`src/rtl/sprite_rom_sequencer.sv`:
```
// Sprite ROM sequencer: walks a 1-bit bitmap ROM row-major and emits colour-expanded
// pixels tagged with x/y/last through a 2-entry, credit-controlled output buffer.
module sprite_rom_sequencer #(
  parameter int ADDR_WIDTH  = 17,
  parameter int DIM_WIDTH   = 9,
  parameter int COLOR_WIDTH = 16
) (
  input  logic                   clk,
  input  logic                   rst_n,
  input  logic                   start,
  input  logic                   abort,
  input  logic [ADDR_WIDTH-1:0]  base_addr,
  input  logic [DIM_WIDTH-1:0]   img_w,
  input  logic [DIM_WIDTH-1:0]   img_h,
  input  logic [COLOR_WIDTH-1:0] fg_color,
  input  logic [COLOR_WIDTH-1:0] bg_color,
  output logic                   busy,
  output logic                   done,
  output logic [ADDR_WIDTH-1:0]  rom_addr,
  input  logic                   rom_data,
  output logic                   pix_valid,
  input  logic                   pix_ready,
  output logic [COLOR_WIDTH-1:0] pix_data,
  output logic [DIM_WIDTH-1:0]   pix_x,
  output logic [DIM_WIDTH-1:0]   pix_y,
  output logic                   pix_last
);
  typedef enum logic [1:0] {IDLE, FETCH, DRAIN, DONE} state_t;
  typedef struct packed {
    logic [COLOR_WIDTH-1:0] data;
    logic [DIM_WIDTH-1:0]   x;
    logic [DIM_WIDTH-1:0]   y;
    logic                   last;
  } pix_t;

  state_t                 state, state_nxt;
  logic [DIM_WIDTH-1:0]   w_q, h_q, ix, iy, fx, fy;
  logic [COLOR_WIDTH-1:0] fg_q, bg_q;
  logic                   fl, infl;
  pix_t                   buf_q [2];
  pix_t                   in_pix;
  logic [1:0]             cnt, occ;
  logic                   start_ok, zero_dim, kill, pop, issue, x_end, last_issue;

  assign start_ok   = (state == IDLE) && start;
  assign zero_dim   = (img_w == '0) || (img_h == '0);
  assign kill       = abort && (state != IDLE);
  assign pop        = pix_valid && pix_ready;
  // Slots already spoken for next cycle: buffered + in flight, minus the one leaving now.
  assign occ        = cnt + {1'b0, infl} - {1'b0, pop};
  assign issue      = (state == FETCH) && !abort && (occ < 2'd2);
  assign x_end      = (ix == w_q - DIM_WIDTH'(1));
  assign last_issue = x_end && (iy == h_q - DIM_WIDTH'(1));
  assign in_pix     = {rom_data ? fg_q : bg_q, fx, fy, fl};

  assign busy      = (state == FETCH) || (state == DRAIN);
  assign done      = (state == DONE);
  assign pix_valid = (cnt != 2'd0);
  assign pix_data  = buf_q[0].data;
  assign pix_x     = buf_q[0].x;
  assign pix_y     = buf_q[0].y;
  assign pix_last  = buf_q[0].last;

  always_ff @(posedge clk or negedge rst_n) begin
    if (!rst_n) state <= IDLE;
    else        state <= state_nxt;
  end

  always_comb begin
    state_nxt = state;
    case (state)
      IDLE:  if (start) state_nxt = zero_dim ? DONE : FETCH;
      FETCH: if (abort) state_nxt = IDLE;
             else if (issue && last_issue) state_nxt = DRAIN;
      // Finish in the same cycle the last pixel hands off, so done follows immediately.
      DRAIN: if (abort) state_nxt = IDLE;
             else if (!infl && (cnt == 2'd0 || (cnt == 2'd1 && pop))) state_nxt = DONE;
      DONE:  state_nxt = IDLE;
      default: state_nxt = IDLE;
    endcase
  end

  always_ff @(posedge clk or negedge rst_n) begin
    if (!rst_n) begin
      w_q <= '0; h_q <= '0; fg_q <= '0; bg_q <= '0;
      ix <= '0; iy <= '0; fx <= '0; fy <= '0; fl <= 1'b0;
      infl <= 1'b0; rom_addr <= '0; cnt <= '0;
      buf_q[0] <= '0; buf_q[1] <= '0;
    end else begin
      infl <= issue;
      if (start_ok) begin
        w_q <= img_w; h_q <= img_h; fg_q <= fg_color; bg_q <= bg_color;
        if (!zero_dim) begin
          rom_addr <= base_addr;
          ix <= '0; iy <= '0;
        end
      end
      if (issue) begin
        fx <= ix; fy <= iy; fl <= last_issue;
        rom_addr <= rom_addr + ADDR_WIDTH'(1);
        if (x_end) begin
          ix <= '0;
          iy <= iy + DIM_WIDTH'(1);
        end else begin
          ix <= ix + DIM_WIDTH'(1);
        end
      end
      if (kill) cnt <= '0;
      else begin
        case ({pop, infl})
          2'b11: if (cnt == 2'd2) begin
                   buf_q[0] <= buf_q[1];
                   buf_q[1] <= in_pix;
                 end else begin
                   buf_q[0] <= in_pix;
                 end
          2'b10: begin
                   buf_q[0] <= buf_q[1];
                   cnt <= cnt - 2'd1;
                 end
          2'b01: begin
                   buf_q[cnt[0]] <= in_pix;
                   cnt <= cnt + 2'd1;
                 end
          default: ;
        endcase
      end
    end
  end
endmodule

```
`config.mk`:
```
export PLATFORM = asap7
export DESIGN_NAME = sprite_rom_sequencer
export DESIGN_NICKNAME = d
export VERILOG_FILES = /design/src/rtl/sprite_rom_sequencer.sv
export SDC_FILE = /design/constraint.sdc
export NUM_CORES = 1
export LEC_CHECK = 0
export BUFFER_PORTS_ARGS = -buffer_cell BUFx4_ASAP7_75t_R
export CAP_MARGIN = 20
export CORE_MARGIN = 2
export CORE_UTILIZATION = 64
export CORNER = BC
export DETAILED_ROUTE_END_ITERATION = 7
export HOLD_SLACK_MARGIN = 5.0
export PLACE_DENSITY = 0.93
export SYNTH_ARGS = -nofsm -noshare
export SYNTH_HDL_FRONTEND = slang
export SYNTH_SLANG_ARGS = --single-unit
```
`constraint.sdc`:
```
# times in ps, capacitances in fF
create_clock -name clk -period 380 [get_ports clk]
set_input_delay 38 -clock clk [delete_from_list [all_inputs] [get_ports clk]]
set_output_delay 38 -clock clk [all_outputs]
set_load 0.5 [all_outputs]
```
==> qor.yml, run 1 <==
die-area_sq_um: 351
tns_ps: 0
grt.total_usage_pct: 10.5
status: "finished clean"
crit_buf_inv: 1
p_leak_nw: 81.3
yosys-top-cells-area: "DFFASRHQNx1 49%, AO21x1 6.0%, BUFx2 4.4%, NOR2x1 4.3%, AND2x2 4.3%"
min_period_ps: 290
row_count: 53
period_share_pct: 76.4
worstSetupEndpoint: "iy[8]$_DFF_PN0_"
critPathCaptureType: "flip-flop"
place_ws_ps: 92.3
wl_m2_microns: 951
synth_comb_area_leader: "compound AO/OA/AOI/OAI gates"
slew_viol_final: 0
start_util_pct: 66.3
grt_start_max_net_pins: 83
clk_path_buf_depth: 2
antenna_left: 0
ys_seq_area_share_pct: 48.8
synth_simple_gate_area_share_pct: 17.1
die_w_microns: 18.7
startpoint_type: "flip-flop"
worst_pin_slew_ps: 214
r2r_slack_ps: 90
overflow: 0
via_per_inst: 7.21
ys_async_sr_fraction_pct: 100
peakVddDrop_v: 0.00687
cts_sinks: 179
drtPass1Iterations: 4
fin_skew_ps: 5.00
clk_latency_ps: 64
cpLargestDelayFamily: "simple AND/OR/NAND/NOR gates"
grt_pass1_wl_microns: 4830
synth_area_per_cell_sq_um: 0.151
startpoint: "infl$_DFF_PN0_"
grt_pass1_vias: 9231
yosysUniqueCellTypes: 39
drive_above_1_share_pct: 36.5
synth-compound-area-share_pct: 23.0
cts_tree: "built"
ys_ff_latch: 179
setup.worst_path.class: "reg2reg"
portBuffers: 127
mostFrequentLayoutCells: "179 x DFFASRHQNx1, 179 x TIEHIx1, 128 x BUFx4"
drc: 0
totalPowerFinal_mw: 3.72
path_max_fanout: 38
nNetsFinal: 1352
synth_fa_ha_area_share_pct: 0
vias: 10100
num_io_pins: 128
maxSlewHeadroom_pct: 33.2
r2r-end: "iy[8]$_DFF_PN0_"
maxCapViolCount: 0
cts_root_buf: "BUFx4"
antenna-diode-count: 0
r2r-start: "infl$_DFF_PN0_"
wl_m4_microns: 462
min_path_type: "in2async"
fin_ws_ps: 89.9
gp_congestion: 0.578
wl_m3_microns: 1530
ys_warn_count: 1
synth.top_cell.area_share_pct: 48.8
place_hpwl_microns: 1930
core-area_sq_um: 209
post-synth-top-area-cell: "DFFASRHQNx1"
area_growth_pct: 22.8
fill_cells: 799
die_h_microns: 18.7
worst_ep_arrival_time_ps: 349
drt_wl_total_microns: 3050
rsz0062_at_grt: "false"
cts_setup_buffers: 0
cp_cell_sequence: "OR4x1 -> OA211x2 -> OR2x2 -> BUFx3 -> OR4x1 -> OA211x2 -> AO21x1"
worstPathRequired_ps: 439
fmax_mhz: 3450
wl_per_cell_microns: 2.18
synthFlopType: "DFFASRHQNx1"
power_density_nw_per_um2: 21800
syn_area_sq_um: 139
synthXorXnorAreaFrac_pct: 3.01
fin_util_pct: 81.4
slowest_stage: "DFFASRHQNx1"
clkTransAtPathRegs_ps: 16
cp.depth: 7
setup_viol_count_final: 0
r2r_cells: 7
netlist_instances: 920
drt_iter0_markers: 380
htree_levels: 4
slowest_delay_ps: 69
cts_buffers: 17
hold_viol: 0
## worst reg2reg max path, stage delays in order, from the launching register on
cell,delay (ps)
DFFASRHQNx1,69
OR4x1,34
OA211x2,30
OR2x2,28
BUFx3,38
OR4x1,47
OA211x2,24
AO21x1,16
## cells by family (layout without fill, tap and decap cells)
family,count (synthesis),in the layout
other,1,179
buffers and inverters,179,373
and+or+nand+nor,257,257
DFF,179,179
xor gates and xnor gates,26,26
AOI/OAI and AO/OA,278,278
## per-stage QoR
step,cells,instance area (sq um),hold slack [ps]
floorplan,1098,147,21.1
detailed placement,1244,156,38.8
finish,1398,171,1.87
global placement,1244,156,38.4
CTS,1392,170,5.00
global route,1398,171,5.09
## final cells by class
type | count | area [sq um] | share of cell area (%)
clock buffer | 19 | 3.62 | 2.12
clock inverter | 13 | 1.63 | 0.958
timing repair buffer | 258 | 22.9 | 13.4
inverter | 83 | 3.66 | 2.15
sequential | 179 | 67.9 | 39.8
multi-input combinational | 561 | 59.9 | 35.1
tap | 106 | 3.09 | 1.81
tie | 179 | 7.83 | 4.59
## flip-flops by register name, indices dropped and copies added (netlist names)
name	flops
bg_q	16
buf_q	35
cnt	2
fg_q	16
fl	1
fx	9
fy	9
h_q	9
infl	1
ix	9
iy	9
pix_data	16
pix_last	1
pix_x	9
pix_y	9
rom_addr	17
state	2
w_q	9
## worst min-delay path by stage
stage	startpoint	end	slack [ps]	depth (start not counted)
final	rst_n	fg_q[9]$_DFFE_PN0P_	2	3
after global routing	base_addr[10]	rom_addr[10]$_DFFE_PN0P_	5	3
after CTS	bg_color[2]	bg_q[2]$_DFFE_PN0P_	5	3
after detailed placement	pix_data[9]$_DFFE_PN0P_	pix_data[9]$_DFFE_PN0P_	39	1
after global placement	pix_y[8]$_DFFE_PN0P_	pix_y[8]$_DFFE_PN0P_	38	1
after floorplan	rst_n	bg_q[0]$_DFFE_PN0P_	21	0
## cell usage after synthesis (7+ instances only)
cell type	number
DFFASRHQNx1	179
AO21x1	95
BUFx2	84
INVx1	82
NOR2x1	69
AND2x2	68
AOI21x1	47
OAI22x1	36
OA22x2	35
NAND2x1	32
OR3x1	26
AND3x1	21
XNOR2x2	21
OA21x2	20
OA211x2	15
OAI21x1	10
OR4x1	10
OR2x2	9
BUFx3	7
## power by group
part | total (mW) | switching [mW] | leakage (nW) | internal (mW)
Combinational | 1.65 | 0.737 | 56.3 | 0.916
Sequential | 1.49 | 0.339 | 20.7 | 1.15
Clock | 0.575 | 0.288 | 4.33 | 0.287
## routing by layer
metal,vias up,part of all wire (%),GRT usage (%)
M4,103,15,3.82
M3,938,50,21.5
M7,-,0,0
M2,5399,31,23.6
M6,0,0.098,0
M1,3631,-,-
M5,3,3.5,2.69
## repair_timing
action | 4_1_cts | 5_1_grt
hold buffers | 116 | 6
resized for setup | 0 | 0
endpoints found under the hold margin | 84 | 12
setup endpoints to repair | 0 | 0
Note: power is estimated with default switching activity, not from simulation.
==> run 2: changes to the inputs <==
Settings changed: CORE_UTILIZATION 64 to 59, PLACE_DENSITY 0.93 to 0.87.
Clock period 380 ps to 290 ps, I/O delays scaled along.
==> run 2 against run 1 <==
Largest cell class unchanged. Critical path type unchanged. Sequential share of layout area down 0.75 points. Flip-flop and latch count unchanged. Sequential power up 30%. Cell count up 3.1%. Worst setup slack worse by 73 ps. First-iteration DRC count down 28%. Clock power up 35%.
==> qor.yml, run 2 (synthesis results as in run 1) <==
status: "finished clean"
worst_pin_slew_ps: 182
portBuffers: 127
path_max_fanout: 11
cp.depth: 6
clk_path_buf_depth: 2
slowest_delay_ps: 62
clkTransAtPathRegs_ps: 14
totalPowerFinal_mw: 4.91
hold_depth: 4
core-area_sq_um: 231
fmax_mhz: 3660
min_path_type: "in2reg"
start_util_pct: 60.1
setup_viol_count_final: 0
min_period_ps: 273
hp-start: "bg_color[3]"
mostFrequentLayoutCells: "179 x DFFASRHQNx1, 179 x TIEHIx1, 149 x BUFx2"
die-area_sq_um: 374
cts_sinks: 179
drtPass1Iterations: 4
r2r-start: "w_q[2]$_DFFE_PN0P_"
rsz0062_at_grt: "false"
slowest_stage: "DFFASRHQNx1"
hold_viol: 0
place_hpwl_microns: 1990
r2r_cells: 6
htree_levels: 4
maxCapViolCount: 0
nNetsFinal: 1391
r2r-end: "state[1]$_DFFE_PN0P_"
vias: 10100
cts_tree: "built"
worstPathRequired_ps: 337
slew_viol_final: 0
setup.worst_path.class: "reg2reg"
drt_wl_total_microns: 3030
cts_root_buf: "BUFx4"
drc: 0
num_io_pins: 128
antenna_left: 0
drive_above_1_share_pct: 38.3
p_leak_nw: 84.0
fin_util_pct: 75.2
grt_pass1_vias: 9110
largest_register_ffs: 35
grt_start_max_net_pins: 83
tns_ps: 0
peakVddDrop_v: 0.00973
grt_pass1_wl_microns: 4700
cts_buffers: 17
clk_latency_ps: 63
top_regs: "buf_q (35), rom_addr (17)"
cp_cell_sequence: "AND5x2 -> XNOR2x1 -> OR5x1 -> OR4x1 -> OAI21x1 -> AND2x2"
row_count: 56
fin_skew_ps: 4.33
drt_iter0_markers: 273
maxSlewHeadroom_pct: 43.1
crit_buf_inv: 0
worst_ep_arrival_time_ps: 320
power_density_nw_per_um2: 28300
startpoint_type: "flip-flop"
place_ws_ps: 23.5
die_h_microns: 19.3
max_flop_register: "buf_q"
gp_congestion: 0.570
whs_endpoint: "bg_q[3]$_DFFE_PN0P_"
die_w_microns: 19.3
cpLargestDelayFamily: "simple AND/OR/NAND/NOR gates"
r2r_slack_ps: 17
via_per_inst: 7.04
cts_setup_buffers: 0
overflow: 0
period_share_pct: 94.2
critPathCaptureType: "flip-flop"
grt.total_usage_pct: 9.62
antenna-diode-count: 0
area_growth_pct: 25.1
wl_per_cell_microns: 2.10
fin_ws_ps: 16.7
==> run 2: changes by cell type in the layout (fill, tap and decap cells not counted) <==
cell	before	now
INVx5	3	4
BUFx12	0	2
CKINVDCx5p33	1	0
BUFx3	4	14
BUFx6f	5	8
BUFx2	123	149
INVx4	5	2
INVx3	4	3
==> run 2: routing by layer <==
layer	vias to the layer above	track usage, %	wire, microns
M1	3706	-	-
M2	5496	22.1	996
M3	851	19.5	1530
M4	91	3.19	416
M5	0	2.40	87
M6	0	0	0
M7	-	0	0
==> run 2: power by group <==
group,switching [mW],leakage (nW),internal [mW]
registers,0.422,20.7,1.51
logic,0.982,58.8,1.22
clock network,0.361,4.53,0.413
==> run 2: stage by stage <==
step,hold WS (ps),area [sq um],cells
after global routing,4.99,174,1441
after global placement,38.2,158,1263
after floorplan,12.1,147,1098
final,7.45,174,1441
after detailed placement,38.6,158,1263
after CTS,5.09,173,1427
==> run 2: cell type report <==
| cell class | instances | area, sq um |
|---|---|---|
| Tie cell | 179 | 7.83 |
| Tap cell | 112 | 3.27 |
| Clock buffer | 21 | 4.08 |
| Clock inverter | 9 | 1.08 |
| Inverter | 83 | 3.66 |
| Sequential cell | 179 | 67.9 |
| Fill cell | 1000 | 57.2 |
| Multi-Input combinational cell | 561 | 59.9 |
| Timing Repair Buffer | 297 | 26.1 |
==> run 2: worst max-delay path by stage <==
stage                     slack [ps]                   end          startpoint
after detailed placement          23  state[1]$_DFFE_PN0P_  w_q[2]$_DFFE_PN0P_
after global routing              10  state[1]$_DFFE_PN0P_  w_q[2]$_DFFE_PN0P_
after global placement            28  state[1]$_DFFE_PN0P_  w_q[2]$_DFFE_PN0P_
after floorplan                   52     ix[1]$_DFFE_PN0P_  cnt[0]$_DFFE_PN0P_
after CTS                         18  state[1]$_DFFE_PN0P_  w_q[2]$_DFFE_PN0P_
final                             17  state[1]$_DFFE_PN0P_  w_q[2]$_DFFE_PN0P_
==> run 2: what timing repair did <==
item / in CTS / in global routing
hold buffers: 134 / 14
resized for setup: 0 / 0
hold endpoints to repair: 102 / 14
==> run 2: worst register-to-register path: cells and delay by family (launching register included) <==
kind / cells / stage delay [ps]
flip-flops: 1 / 62
XOR/XNOR: 1 / 18
AO/OA/AOI/OAI: 1 / 26
AND/OR/NAND/NOR: 4 / 152
